$ cat src/rtl/uart_pkg.sv
// Shared UART definitions: TX buffer FSM states, data width, register map and control bits.
// Latency: n/a (types and constants only).
// Backpressure: n/a.
package uart_pkg;

  // TX buffer handshake states
  typedef enum logic [1:0] {
    IDLE = 2'd0,
    SEND = 2'd1,
    BUSY = 2'd2
  } txbuf_state_t;

  localparam int UART_DATA_W = 8;

  // APB register offsets inside the UART peripheral
  localparam logic [7:0] UART_CTRL_OFS   = 8'h00;
  localparam logic [7:0] UART_CFG_OFS    = 8'h04;
  localparam logic [7:0] UART_TXDATA_OFS = 8'h0C;

  // Control register bit positions
  localparam int CTRL_TX_EN_BIT = 1;
  localparam int CTRL_RX_EN_BIT = 0;

endpackage

$ cat src/rtl/uart_tx_buffer_sync_fifo.sv
// sync_fifo: generic synchronous FIFO with wrapping pointers, occupancy counter and registered flags.
// Latency: an accepted push shows in level/empty/head_data the following cycle.
// Backpressure: none internally; the caller only pushes when not full (or while popping) and only pops when not empty.
module sync_fifo #(
  parameter int DEPTH  = 8,
  parameter int DATA_W = 8
) (
  input  logic                    aclk,
  input  logic                    areset_n,
  input  logic                    push,
  input  logic [DATA_W-1:0]       push_data,
  input  logic                    pop,
  output logic [DATA_W-1:0]       head_data,
  output logic                    full,
  output logic                    empty,
  output logic [$clog2(DEPTH):0]  level
);

  localparam int AW = $clog2(DEPTH);
  localparam int LW = AW + 1;
  localparam logic [LW-1:0] FULL_LVL = LW'(DEPTH);

  logic [DATA_W-1:0] mem [DEPTH];
  logic [AW-1:0]     wr_ptr;
  logic [AW-1:0]     rd_ptr;
  logic [LW-1:0]     level_nxt;

  // Occupancy after this cycle's push/pop; a simultaneous push and pop leaves it unchanged
  always_comb begin
    level_nxt = level;
    case ({push, pop})
      2'b10:   level_nxt = level + 1'b1;
      2'b01:   level_nxt = level - 1'b1;
      default: level_nxt = level;
    endcase
  end

  // Pointers wrap naturally modulo DEPTH (power of two); flags are registered from the next level
  always_ff @(posedge aclk or negedge areset_n) begin
    if (!areset_n) begin
      wr_ptr <= '0;
      rd_ptr <= '0;
      level  <= '0;
      empty  <= 1'b1;
      full   <= 1'b0;
    end else begin
      if (push) wr_ptr <= wr_ptr + 1'b1;
      if (pop)  rd_ptr <= rd_ptr + 1'b1;
      level <= level_nxt;
      empty <= (level_nxt == '0);
      full  <= (level_nxt == FULL_LVL);
    end
  end

  // Storage is not reset; stale entries are unreachable once the pointers clear
  always_ff @(posedge aclk) begin
    if (push) mem[wr_ptr] <= push_data;
  end

  // Show-ahead read: the head entry is presented without a read request
  assign head_data = mem[rd_ptr];

endmodule

$ cat src/rtl/uart_tx_buffer.sv
// uart_tx_buffer: queues TX data register writes and releases one byte per frame to the UART transmitter.
// Latency: write in N -> level/empty in N+1, uart_send in N+2 if idle and enabled; next uart_send 2 cycles after uart_tx_done.
// Backpressure: none to the writer; a write to a full buffer with no pop is dropped (sticky ovf when UART_TXBUF_OVF_EN is defined).
module uart_tx_buffer
  import uart_pkg::*;
#(
  parameter int DEPTH  = 8,
  parameter int DATA_W = UART_DATA_W
) (
  input  logic                    aclk,
  input  logic                    areset_n,
  input  logic                    wr_en,
  input  logic [DATA_W-1:0]       wr_data,
  input  logic                    tx_enable,
  input  logic                    uart_tx_active,
  input  logic                    uart_tx_done,
  output logic                    uart_send,
  output logic [DATA_W-1:0]       uart_data_in,
  output logic                    full,
  output logic                    empty,
  output logic [$clog2(DEPTH):0]  level
`ifdef UART_TXBUF_OVF_EN
  ,
  output logic                    ovf,
  input  logic                    ovf_clr
`endif
);

  txbuf_state_t      state_q;
  txbuf_state_t      state_nxt;
  logic              pop;
  logic              push;
  logic [DATA_W-1:0] fifo_head;
  logic              send_nxt;
  logic [DATA_W-1:0] data_nxt;

  // A new byte leaves the queue only from IDLE, with the line free and transmission enabled
  assign pop  = (state_q == IDLE) && !empty && tx_enable && !uart_tx_active;
  // When full, a write is still taken if a pop frees a slot in the same cycle
  assign push = wr_en && (!full || pop);

  sync_fifo #(
    .DEPTH  (DEPTH),
    .DATA_W (DATA_W)
  ) u_fifo (
    .aclk      (aclk),
    .areset_n  (areset_n),
    .push      (push),
    .push_data (wr_data),
    .pop       (pop),
    .head_data (fifo_head),
    .full      (full),
    .empty     (empty),
    .level     (level)
  );

  // FSM state register
  always_ff @(posedge aclk or negedge areset_n) begin
    if (!areset_n) state_q <= IDLE;
    else           state_q <= state_nxt;
  end

  // Next state: a frame in flight always completes, tx_enable only gates the next pop
  always_comb begin
    state_nxt = state_q;
    case (state_q)
      IDLE:    if (pop) state_nxt = SEND;
      SEND:    state_nxt = BUSY;
      BUSY:    if (uart_tx_done) state_nxt = IDLE;
      default: state_nxt = IDLE;
    endcase
  end

  // Next outputs: send pulse is high for the SEND cycle only; data captured at pop and held through BUSY
  always_comb begin
    send_nxt = (state_nxt == SEND);
    data_nxt = uart_data_in;
    if (pop) data_nxt = fifo_head;
  end

  // Output register keeps every transmitter-facing output free of combinational input paths
  always_ff @(posedge aclk or negedge areset_n) begin
    if (!areset_n) begin
      uart_send    <= 1'b0;
      uart_data_in <= '0;
    end else begin
      uart_send    <= send_nxt;
      uart_data_in <= data_nxt;
    end
  end

`ifdef UART_TXBUF_OVF_EN
  logic drop;
  assign drop = wr_en && full && !pop;

  // Sticky overflow flag; a drop in the same cycle as a clear keeps it set
  always_ff @(posedge aclk or negedge areset_n) begin
    if (!areset_n)    ovf <= 1'b0;
    else if (drop)    ovf <= 1'b1;
    else if (ovf_clr) ovf <= 1'b0;
  end
`endif

endmodule

$ cat config.mk
export PLATFORM = ihp-sg13g2
export DESIGN_NAME = uart_tx_buffer
export DESIGN_NICKNAME = d
export VERILOG_FILES = /design/src/rtl/uart_pkg.sv /design/src/rtl/uart_tx_buffer_sync_fifo.sv /design/src/rtl/uart_tx_buffer.sv
export SDC_FILE = /design/constraint.sdc
export NUM_CORES = 1
export LEC_CHECK = 0
export BUFFER_PORTS_ARGS = -buffer_cell sg13g2_buf_2
export CORE_ASPECT_RATIO = 1.2
export CORE_UTILIZATION = 59
export DETAILED_ROUTE_END_ITERATION = 7
export PLACE_DENSITY = 0.81
export SLEW_MARGIN = 20
export SYNTH_ARGS = -nofsm -noshare
export SYNTH_HDL_FRONTEND = slang
export SYNTH_SLANG_ARGS = --single-unit
$ cat constraint.sdc
create_clock -name aclk -period 1.35 [get_ports aclk]
set_input_delay 0.135 -clock aclk [delete_from_list [all_inputs] [get_ports aclk]]
set_output_delay 0.135 -clock aclk [all_outputs]
set_load 0.05 [all_outputs]
==> metrics.md, run 1 <==
| Metric | Value |
|---|---|
| Gr usage total | `0.0741` |
| Remaining DRCs | `0` |
| Power Density | `1210 nW/um^2` |
| Tap cells | `0` |
| Antenna violations before repair | `0` |
| Final min period | `1.25 ns` |
| CORE AREA | `11,700 sq um` |
| Hold crit path type | `input pin to flip-flop` |
| Final cycle utilization of the critical path | `0.922` |
| WL Metal2 | `5690 um` |
| Post-Syn Area | `7120 sq um` |
| Crit path DAT | `1.47 ns` |
| Fin util | `0.714` |
| Ports | `29` |
| CP Capture Type | `flip-flop` |
| Routability cong. | `0.469` |
| Critical path class | `flip-flop to flip-flop` |
| Flops & latches, synth | `86` |
| Number of synthesis warnings | `1` |
| Proportion of layout cells with a drive suffix above 1 | `0.156` |
| Die area | `21,000 sq um` |
| Layout Skew | `0.00395 ns` |
| Vias per cell | `5.91` |
| H-Tree Depth | `4` |
| Root buffer cell | `buf_4` |
| Initial Util | `0.608` |
| CTS buffer count | `17` |
| Routed vias | `2,428` |
| Peak supply drop | `0.00731 V` |
| Worst path required time | `1.57 ns` |
| CP Launch Type | `flip-flop` |
| Die width | `135 um` |
| Worst r2r src | `state_q[0]$_DFF_PN0_` |
| Max Slew Vio Count | `0` |
| Final Hold Vio Count | `0` |
| Distinct cells, synth | `29` |
| Static Leakage | `267 nW` |
| Final setup fails | `0` |
| Final Instance Area | `8360 sq um` |
| Slew @ Worst Pin | `0.261 ns` |
| Reg clk slew, reported paths | `0.04 ns` |
| Synth Instances | `279` |
| Routed Antenna Nets | `0` |
| Final net count | `417` |
| Total negative setup slack | `0 ns` |
| Clock latency on the worst-skew pair | `0.34 ns` |
| Area grow syn2layout | `17.4%` |
| Total Routed Length | `10,600 um` |
| RSZ-0062 raised after global routing | `no` |
| Failing checks | `max-fanout violations` |
| Max cap viols | `0` |
| Clock Path Buffers | `2` |
| Rows | `31` |
| Drt wl/cell | `25.9 um` |
| Achievable Freq | `803 MHz` |
| Worst setup path endpoint | `u_fifo.mem[6][5]$_DFFE_PP_` |
| Cells on worst reg2reg path | `6` |
| Sequential area share after synthesis | `0.592` |
| TritonRoute pass-1 iters | `4` |
| Largest net degree at the start of global routing | `17` |
| Max-fanout violation count | `1` |
| Flop-to-flop setup slack | `0.10 ns` |
| Metal4 wire length | `173 um` |
| Minimum hold slack | `0.0309 ns` |
| Syn Area/Cell | `25.5 sq um` |
| Drt initial violations | `129` |
| Worst R2R End | `u_fifo.mem[6][5]$_DFFE_PP_` |
| Metal3 WL | `4780 um` |
| Die span in y | `155 um` |
| Critical Path Start | `state_q[0]$_DFF_PN0_` |
| Number of diodes | `0` |
| Post-Place Cell Area | `7860 sq um` |
| Dpl hpwl | `7800 um` |
| Overflow after GRT | `0` |
| # clock sinks | `86` |
| Outcome | `complete, but fails checks` |
| IO Port Bufs | `28` |
| Vias in the first global route | `2,599` |
| CTS tree | `done` |
| First-pass GRT wire length | `17,100 um` |
| CP max FO | `7` |
| Rel. slew slack | `0.896` |
[flip-flops by register name, indices dropped and copies added (netlist names)]
register and cells:
uart_data_in 8, u_fifo.level 4, u_fifo.wr_ptr 3, state_q 2, u_fifo.mem 64, u_fifo.empty 1
u_fifo.full 1, u_fifo.rd_ptr 3
[area by class of cell]
type | instances | area (sq um)
clock inverter | 10 | 54.4
clock buffer | 17 | 392
multi-input combinational | 168 | 2660
inverter | 5 | 29.0
timing repair buffer | 61 | 543
fill | 487 | 3340
sequential | 86 | 4210
tie | 64 | 464
[routing by layer]
metal | part of all wire | global-route usage | up-vias
Metal2 | 0.53 | 0.184 | 1097
Metal5 | 0.00019 | 0 | -
Metal3 | 0.45 | 0.118 | 46
Metal1 | - | - | 1283
Metal4 | 0.016 | 0.00154 | 2
[stage by stage]
step / cells / setup slack [ns] / power (mW)
after floorplan: 342 / 0.0594 / 7.89
after global placement: 380 / 0.00288 / 8.51
after detailed placement: 380 / -0.0184 / 8.60
after CTS: 410 / 0.0778 / 10.2
after global routing: 411 / 0.00399 / 10.6
final: 411 / 0.105 / 10.1
[worst min-delay path by stage]
stage,to,slack [ns],start,cells after the start
final,state_q[1]$_DFF_PN0_,0.03,uart_tx_done,3
after global routing,state_q[1]$_DFF_PN0_,0.02,uart_tx_done,3
after CTS,u_fifo.level[2]$_DFF_PN0_,0.01,areset_n,1
after detailed placement,u_fifo.wr_ptr[0]$_DFFE_PN0P_,0.29,u_fifo.wr_ptr[0]$_DFFE_PN0P_,1
after global placement,u_fifo.wr_ptr[0]$_DFFE_PN0P_,0.28,u_fifo.wr_ptr[0]$_DFFE_PN0P_,1
after floorplan,state_q[0]$_DFF_PN0_,0.23,areset_n,0
[where the power goes]
group / switching [mW] / internal (mW) / total (mW)
Sequential: 0.507 / 5.16 / 5.67
Clock: 0.646 / 0.916 / 1.56
Combinational: 1.26 / 1.66 / 2.92
Total: 2.42 / 7.73 / 10.1
[synthesized netlist by cell type (all sizes together)]
| library cell | instances | area (sq um) |
|---|---|---|
| xnor2 | 9 | 131 |
| a21oi | 18 | 163 |
| inv | 5 | 29.0 |
| nand3 | 8 | 72.6 |
| or3 | 1 | 14.5 |
| a22oi | 3 | 32.5 |
| nand4 | 2 | 21.8 |
| and3 | 3 | 38.1 |
| nor4 | 1 | 10.9 |
| and2 | 3 | 27.2 |
| nor3 | 1 | 9.07 |
| nand2b | 2 | 18.1 |
| or2 | 2 | 21.8 |
| buf | 19 | 207 |
| nand2 | 3 | 21.8 |
| xor2 | 1 | 14.5 |
| nor2b | 11 | 99.8 |
| a21o | 1 | 12.7 |
| nor2 | 12 | 87.1 |
| o21ai | 3 | 27.2 |
| mux4 | 16 | 610 |
| mux2 | 66 | 1200 |
| nand3b | 1 | 12.7 |
| or4 | 1 | 16.3 |
| dfrbpq | 86 | 4210 |
| tiehi | 1 | 7.26 |
[cell usage in the layout (no fill, tap or decap), drive strengths merged]
cell type,count
nand3,8
buf,77
nand4,2
o21ai,3
nor4,1
a22oi,3
nor3,1
or3,1
xor2,1
tiehi,64
nand2b,2
a21o,1
xnor2,9
nor2b,11
and2,3
and3,3
or2,2
mux4,16
a21oi,18
inv,15
dlygate4sd3,1
or4,1
nor2,12
mux2,66
dfrbpq,86
nand3b,1
nand2,3
[timing repair]
item | CTS | global route
hold buffers | 0 | 1
gates resized for setup | 0 | 4
endpoints found under the setup margin | 19 | 10
hold endpoints to repair | 0 | 3
setup buffers | 3 | 0
pin swaps | 1 | 0
[critical path: stages, from the launching register on]
cell      delay, ns
dfrbpq_1       0.20
or2_2          0.18
o21ai_1        0.09
buf_2          0.12
nand4_1        0.19
buf_1          0.18
mux2_1         0.16
[kinds of logic (layout without fill, tap and decap cells)]
family / Yosys count / after routing / synth area share
DFF: 86 / 86 / 0.592
muxes: 82 / 82 / 0.254
and+or+nand+nor: 51 / 51 / 0.0663
AOI/OAI and AO/OA: 25 / 25 / 0.0331
buffers and inverters: 24 / 93 / 0.0331
xor gates and xnor gates: 10 / 10 / 0.0204
other: 1 / 64 / 0.00102
No activity file was read; power rests on OpenSTA's default activity.
==> run 2: changes to the inputs <==
--- a/config.mk
+++ b/config.mk
@@ -6,10 +6,12 @@
 export NUM_CORES = 1
 export LEC_CHECK = 0
 export BUFFER_PORTS_ARGS = -buffer_cell sg13g2_buf_2
+export CELL_PAD_IN_SITES_DETAIL_PLACEMENT = 0
+export CELL_PAD_IN_SITES_GLOBAL_PLACEMENT = 1
 export CORE_ASPECT_RATIO = 1.2
-export CORE_UTILIZATION = 59
+export CORE_UTILIZATION = 50
 export DETAILED_ROUTE_END_ITERATION = 7
-export PLACE_DENSITY = 0.81
+export PLACE_DENSITY = 0.79
 export SLEW_MARGIN = 20
 export SYNTH_ARGS = -nofsm -noshare
 export SYNTH_HDL_FRONTEND = slang
==> metrics.md, run 2 (synthesis gave the netlist of run 1 again) <==
| Metric | Value |
|---|---|
| Fillers | `705 (was 487)` |
| Vias per cell | `5.85 (was 5.91)` |
| Routed Antenna Nets | `0 (unchanged)` |
| Largest net degree at the start of global routing | `17 (unchanged)` |
| Root buffer cell | `buf_4 (unchanged)` |
| Final net count | `416 (was 417)` |
| Max-fanout violation count | `1 (unchanged)` |
| TritonRoute pass-1 iters | `4 (unchanged)` |
| Initial Util | `0.510 (was 0.608)` |
| Peak supply drop | `0.00984 V (was 0.00731 V)` |
| Critical path class | `flip-flop to flip-flop (unchanged)` |
| Final cycle utilization of the critical path | `0.919 (was 0.922)` |
| Gr usage total | `0.0682 (was 0.0741)` |
| RSZ-0062 raised after global routing | `no (unchanged)` |
| Reg clk slew, reported paths | `0.03 ns (was 0.04 ns)` |
| CP Launch Type | `flip-flop (unchanged)` |
| Overflow after GRT | `0 (unchanged)` |
| Dpl hpwl | `8180 um (was 7800 um)` |
| Sequential cell area | `4210 sq um (unchanged)` |
| # clock sinks | `86 (unchanged)` |
| CORE AREA | `13,900 sq um (was 11,700 sq um)` |
| Area of the multi-input gates | `2660 sq um (unchanged)` |
| CP max FO | `8 (was 7)` |
| Achievable Freq | `806 MHz (was 803 MHz)` |
| Setup Fix Bufs, Post-CTS | `2 (was 3)` |
| First-pass GRT wire length | `17,700 um (was 17,100 um)` |
| Commonest non-fill, non-tap cell in the layout | `dfrbpq_1 (unchanged)` |
| Final Hold Vio Count | `0 (unchanged)` |
| Vias in the first global route | `2,579 (was 2,599)` |
| H-Tree Depth | `4 (unchanged)` |
| Total Routed Length | `11,200 um (was 10,600 um)` |
| Worst path required time | `1.56 ns (was 1.57 ns)` |
| Most frequent cells in the layout | `dfrbpq_1, mux2_1, tiehi, buf_2, buf_1 (was dfrbpq_1, mux2_1, tiehi, buf_2)` |
| Rel. slew slack | `0.875 (was 0.896)` |
| Final Instance Area | `8320 sq um (was 8360 sq um)` |
| Post-Place Cell Area | `7850 sq um (was 7860 sq um)` |
| IO Port Bufs | `28 (unchanged)` |
| Drt wl/cell | `27.3 um (was 25.9 um)` |
| Biggest regs | `u_fifo.mem x64, uart_data_in x8, u_fifo.level x4 (unchanged)` |
| Max Slew Vio Count | `0 (unchanged)` |
| CTS tree | `done (unchanged)` |
| Clock Path Buffers | `2 (unchanged)` |
| Clock latency on the worst-skew pair | `0.34 ns (about the same)` |
| Rows | `34 (was 31)` |
| CP Capture Type | `flip-flop (unchanged)` |
| Final min period | `1.24 ns (was 1.25 ns)` |
| Area grow syn2layout | `16.9% (was 17.4%)` |
| Failing checks | `max-fanout violations (unchanged)` |
| Number of diodes | `0 (unchanged)` |
| Routed vias | `2,397 (was 2,428)` |
| Antenna violations before repair | `0 (unchanged)` |
| Max reg flops | `64 (unchanged)` |
| Most flops, register | `u_fifo.mem (unchanged)` |
| Routability cong. | `0.450 (was 0.469)` |
| Remaining DRCs | `0 (unchanged)` |
| Die area | `23,800 sq um (was 21,000 sq um)` |
| Fin util | `0.596 (was 0.714)` |
| Hold crit path type | `input pin to flip-flop (unchanged)` |
| Layout Skew | `0.00737 ns (was 0.00395 ns)` |
| Die width | `144 um (was 135 um)` |
| Drt initial violations | `105 (was 129)` |
| Static Leakage | `403 nW (was 267 nW)` |
| Hold-fix buffers, CTS | `0 (unchanged)` |
| Post_cts resized | `0 (unchanged)` |
| CTS buffer count | `17 (unchanged)` |
| Ports | `29 (unchanged)` |
| Die span in y | `166 um (was 155 um)` |
| Tap cells | `0 (unchanged)` |
| Proportion of layout cells with a drive suffix above 1 | `0.144 (was 0.156)` |
| Final setup fails | `0 (unchanged)` |
| Power Density | `1220 nW/um^2 (was 1210 nW/um^2)` |
| Max cap viols | `0 (unchanged)` |
| Crit path DAT | `1.45 ns (was 1.47 ns)` |
| Outcome | `complete, but fails checks (unchanged)` |
| Slew @ Worst Pin | `0.313 ns (was 0.261 ns)` |
-- run 2: through the flow --
step           hold slack [ns]  power [mW]  instances  setup TNS [ns]  worst slack, ns
2_1_floorplan            0.232        7.89        342               0           0.0594
6_report                0.0223        10.1        410               0            0.109
4_1_cts                0.00915        10.2        410               0            0.116
3_3_place_gp             0.281        8.54        381               0          0.00223
3_5_place_dp             0.292        8.59        381          -0.186          -0.0371
5_1_grt                0.00385        10.6        410               0           0.0244
-- run 2: routing by layer --
layer   part of all wire  wire length, um  track usage
Metal2              0.54             6060        0.173
Metal3              0.43             4770        0.103
Metal4             0.033              375      0.00277
Metal5                 0                0            0
-- run 2: path summary, 6_finish.rpt --
| check | startpoint | end | slack [ns] | cells after the start |
|---|---|---|---|---|
| worst max-delay path | state_q[0]$_DFF_PN0_ | u_fifo.mem[7][7]$_DFFE_PP_ | 0.11 | 7 |
| worst min register to register | u_fifo.wr_ptr[0]$_DFFE_PN0P_ | u_fifo.wr_ptr[0]$_DFFE_PN0P_ | 0.30 | 1 |
| min in group asynchronous | areset_n | uart_data_in[6]$_DFFE_PN0P_ | 0.07 | 1 |
| worst min-delay path | uart_tx_done | state_q[1]$_DFF_PN0_ | 0.02 | 3 |
| max in group asynchronous | areset_n | u_fifo.empty$_DFF_PN1_ | 0.98 | 2 |
| worst max register to register | state_q[0]$_DFF_PN0_ | u_fifo.mem[7][7]$_DFFE_PP_ | 0.11 | 7 |
-- run 2: report_power, final --
part           internal [mW]  switching (mW)  total [mW]
Clock                  0.915           0.666        1.58
Combinational           1.63            1.21        2.84
Sequential              5.16           0.528        5.69
Total                   7.71            2.40        10.1
-- run 2: critical path, stage by stage, from the launching register on --
cell	delay [ns]
dfrbpq_1	0.19
or2_2	0.17
o21ai_1	0.10
buf_2	0.13
buf_1	0.08
nand4_1	0.13
buf_1	0.16
mux2_1	0.16
-- run 2: area by class of cell --
type	instances	share of cell area
clock inverter	10	0.00655
timing repair buffer	60	0.0604
clock buffer	17	0.0471
inverter	5	0.00349
sequential	86	0.507
tie	64	0.0559
multi-input combinational	168	0.320
==> run 3: changes to the inputs <==
==> constraint.sdc (replaced) <==
create_clock -name aclk -period 1.35 [get_ports aclk]
set_input_delay 0.135 -clock aclk [delete_from_list [all_inputs] [get_ports aclk]]
set_output_delay 0.135 -clock aclk [all_outputs]
set_load 0.1 [all_outputs]
==> metrics.md, run 3 (synthesis gave the netlist of run 1 again) <==
| Metric | Value |
|---|---|
| CTS buffer count | `17 (unchanged)` |
| Most flops, register | `u_fifo.mem (unchanged)` |
| Critical path class | `flip-flop to flip-flop (unchanged)` |
| CORE AREA | `13,900 sq um (unchanged)` |
| Failing checks | `max-fanout violations (unchanged)` |
| Root buffer cell | `buf_4 (unchanged)` |
| Achievable Freq | `809 MHz (was 806 MHz)` |
| Reg clk slew, reported paths | `0.03 ns (about the same)` |
| Max-fanout violation count | `1 (unchanged)` |
| Clock latency on the worst-skew pair | `0.33 ns (was 0.34 ns)` |
| Final setup fails | `0 (unchanged)` |
| Flop-to-flop setup slack | `0.11 ns (about the same)` |
| First-pass GRT wire length | `17,300 um (was 17,700 um)` |
| Static Leakage | `402 nW (was 403 nW)` |
| Crit path DAT | `1.45 ns (about the same)` |
| Metal4 usage | `0 (was 0.00277)` |
| Routed vias | `2,365 (was 2,397)` |
| Final net count | `411 (was 416)` |
| Ports | `29 (unchanged)` |
| GRT Metal3 Usage | `0.100 (was 0.103)` |
| # clock sinks | `86 (unchanged)` |
| Slew @ Worst Pin | `0.232 ns (was 0.313 ns)` |
| Max Slew Vio Count | `0 (unchanged)` |
| Reg power frac | `0.540 (was 0.563)` |
| Vias in the first global route | `2,588 (was 2,579)` |
| Rows | `34 (unchanged)` |
| Largest net degree at the start of global routing | `17 (unchanged)` |
| CP Launch Type | `flip-flop (unchanged)` |
| Hold crit path type | `input pin to flip-flop (unchanged)` |
| Layout Skew | `0.00424 ns (was 0.00737 ns)` |
| Power Density | `1260 nW/um^2 (was 1220 nW/um^2)` |
| Worst setup path endpoint | `u_fifo.mem[1][5]$_DFFE_PP_ (was u_fifo.mem[7][7]$_DFFE_PP_)` |
| GR Layer Usage Metal2 | `0.169 (was 0.173)` |
| Total Routed Length | `11,000 um (was 11,200 um)` |
| Rel. slew slack | `0.908 (was 0.875)` |
| Metal4 wire length | `21 um (was 375 um)` |
| RSZ-0062 raised after global routing | `no (unchanged)` |
| Fillers | `699 (was 705)` |
| Switching portion of total power | `0.262 (was 0.238)` |
| Gr usage total | `0.0659 (was 0.0682)` |
| NetSw | `2.75 mW (was 2.40 mW)` |
| Routability cong. | `0.453 (was 0.450)` |
| Area grow syn2layout | `17.1% (was 16.9%)` |
| Area of the multi-input gates | `2660 sq um (unchanged)` |
| Comb pwr share | `0.311 (was 0.281)` |
| Drt initial violations | `65 (was 105)` |
| IO Port Bufs | `28 (unchanged)` |
| Setup Fix Bufs, Post-CTS | `0 (was 2)` |
| Worst r2r src | `state_q[0]$_DFF_PN0_ (unchanged)` |
| Routed Antenna Nets | `0 (unchanged)` |
| Max reg flops | `64 (unchanged)` |
| Max cap viols | `0 (unchanged)` |
| CTS tree | `done (unchanged)` |
| Die width | `144 um (unchanged)` |
| CP max FO | `8 (unchanged)` |
| Biggest regs | `u_fifo.mem x64, uart_data_in x8, u_fifo.level x4 (unchanged)` |
| Dpl hpwl | `7640 um (was 8180 um)` |
| GRT busiest layer | `Metal2 (unchanged)` |
| H-Tree Depth | `4 (unchanged)` |
| Int Pwr | `7.73 mW (was 7.71 mW)` |
| WL Metal2 | `6360 um (was 6060 um)` |
| Clock Path Buffers | `2 (unchanged)` |
| Peak supply drop | `0.0108 V (was 0.00984 V)` |
| Total negative setup slack | `0 ns (unchanged)` |
| Critical Path Start | `state_q[0]$_DFF_PN0_ (unchanged)` |
| Final Hold Vio Count | `0 (unchanged)` |
| Die area | `23,800 sq um (unchanged)` |
| Commonest non-fill, non-tap cell in the layout | `dfrbpq_1 (unchanged)` |
| CP Capture Type | `flip-flop (unchanged)` |
| Metal3 WL | `4590 um (was 4770 um)` |
| Number of diodes | `0 (unchanged)` |
| Worst path required time | `1.57 ns (was 1.56 ns)` |
| Clock network power share | `0.149 (was 0.156)` |
| Remaining DRCs | `0 (unchanged)` |
| Initial Util | `0.510 (unchanged)` |
| Final cycle utilization of the critical path | `0.916 (was 0.919)` |
| Drt wl/cell | `27.1 um (was 27.3 um)` |
| TritonRoute pass-1 iters | `4 (unchanged)` |
| Worst R2R End | `u_fifo.mem[1][5]$_DFFE_PP_ (was u_fifo.mem[7][7]$_DFFE_PP_)` |
| Sequential cell area | `4210 sq um (about the same)` |
| Die span in y | `166 um (unchanged)` |
| Antenna violations before repair | `0 (unchanged)` |
| Overflow after GRT | `0 (unchanged)` |
| Tap cells | `0 (unchanged)` |
| Tot Pwr | `10.5 mW (was 10.1 mW)` |
| Outcome | `complete, but fails checks (unchanged)` |
| Proportion of layout cells with a drive suffix above 1 | `0.158 (was 0.144)` |
| Vias per cell | `5.84 (was 5.85)` |
| Most frequent cells in the layout | `dfrbpq_1, mux2_1, tiehi, buf_2, a21oi_1 (was dfrbpq_1, mux2_1, tiehi, buf_2, buf_1)` |
| Final min period | `1.24 ns (about the same)` |
| Cells on worst reg2reg path | `7 (unchanged)` |
-- run 3: changes by cell type in the layout (fill, tap and decap cells not counted) --
cell / delta
dfrbpq_1: -1
buf_4: +7
buf_2: -3
buf_1: -10
dfrbpq_2: +1
dlygate4sd3_1: +1
-- run 3: routing by layer --
| layer | up-vias | part of all wire |
|---|---|---|
| Metal2 | 1087 | 0.58 |
| Metal1 | 1272 | - |
| Metal3 | 6 | 0.42 |
| Metal5 | - | 0 |
| Metal4 | 0 | 0.0019 |
-- run 3: power by group through the flow --
stage | clock (mW) | combinational (mW) | sequential [mW]
after detailed placement | 0 | 3.25 | 5.71
after CTS | 1.60 | 3.28 | 5.67
after floorplan | 0 | 2.10 | 6.16
final | 1.57 | 3.25 | 5.66
after global placement | 0 | 3.22 | 5.69
after global routing | 1.70 | 3.47 | 5.78
-- run 3: worst min path at each step --
stage | start | end | slack, ns | cells after the start
finish | uart_tx_done | state_q[1]$_DFF_PN0_ | 0.04 | 3
detailed placement | u_fifo.rd_ptr[2]$_DFFE_PN0P_ | u_fifo.rd_ptr[2]$_DFFE_PN0P_ | 0.28 | 1
global placement | u_fifo.rd_ptr[2]$_DFFE_PN0P_ | u_fifo.rd_ptr[2]$_DFFE_PN0P_ | 0.28 | 1
CTS | wr_en | u_fifo.wr_ptr[0]$_DFFE_PN0P_ | 0.003 | 3
floorplan | areset_n | state_q[1]$_DFF_PN0_ | 0.23 | 0
global route | uart_tx_done | state_q[1]$_DFF_PN0_ | 0.02 | 3
-- run 3: metrics by stage --
stage	instance area (sq um)	setup slack (ns)	util	hold slack (ns)	std cells
after floorplan	7580	0.0503	-	0.232	342
after detailed placement	7870	0.109	0.564	0.281	377
after CTS	8310	0.0950	0.596	0.00310	404
after global routing	8340	0.0148	0.598	0.0205	405
after global placement	7870	0.128	0.564	0.280	377
final	8340	0.113	0.598	0.0360	405
-- run 3: repair_timing --
| item | 4_1_cts | 5_1_grt |
|---|---|---|
| endpoints found under the hold margin | 0 | 1 |
| resized for setup | 0 | 1 |
| setup endpoints to repair | 0 | 3 |
| hold buffers | 0 | 1 |
-- run 3: area by class of cell --
| class | count | area share |
|---|---|---|
| multi-input combinational | 168 | 0.319 |
| inverter | 5 | 0.00348 |
| sequential | 86 | 0.506 |
| tie | 64 | 0.0557 |
| clock inverter | 10 | 0.00653 |
| clock buffer | 17 | 0.0470 |
| timing repair buffer | 55 | 0.0625 |
-- run 3: worst max-delay path: stages, from the launching register on --
cell	delay (ns)
dfrbpq_2	0.19
or2_2	0.17
o21ai_1	0.10
buf_1	0.13
buf_2	0.13
nand3_1	0.10
buf_4	0.15
mux2_1	0.15
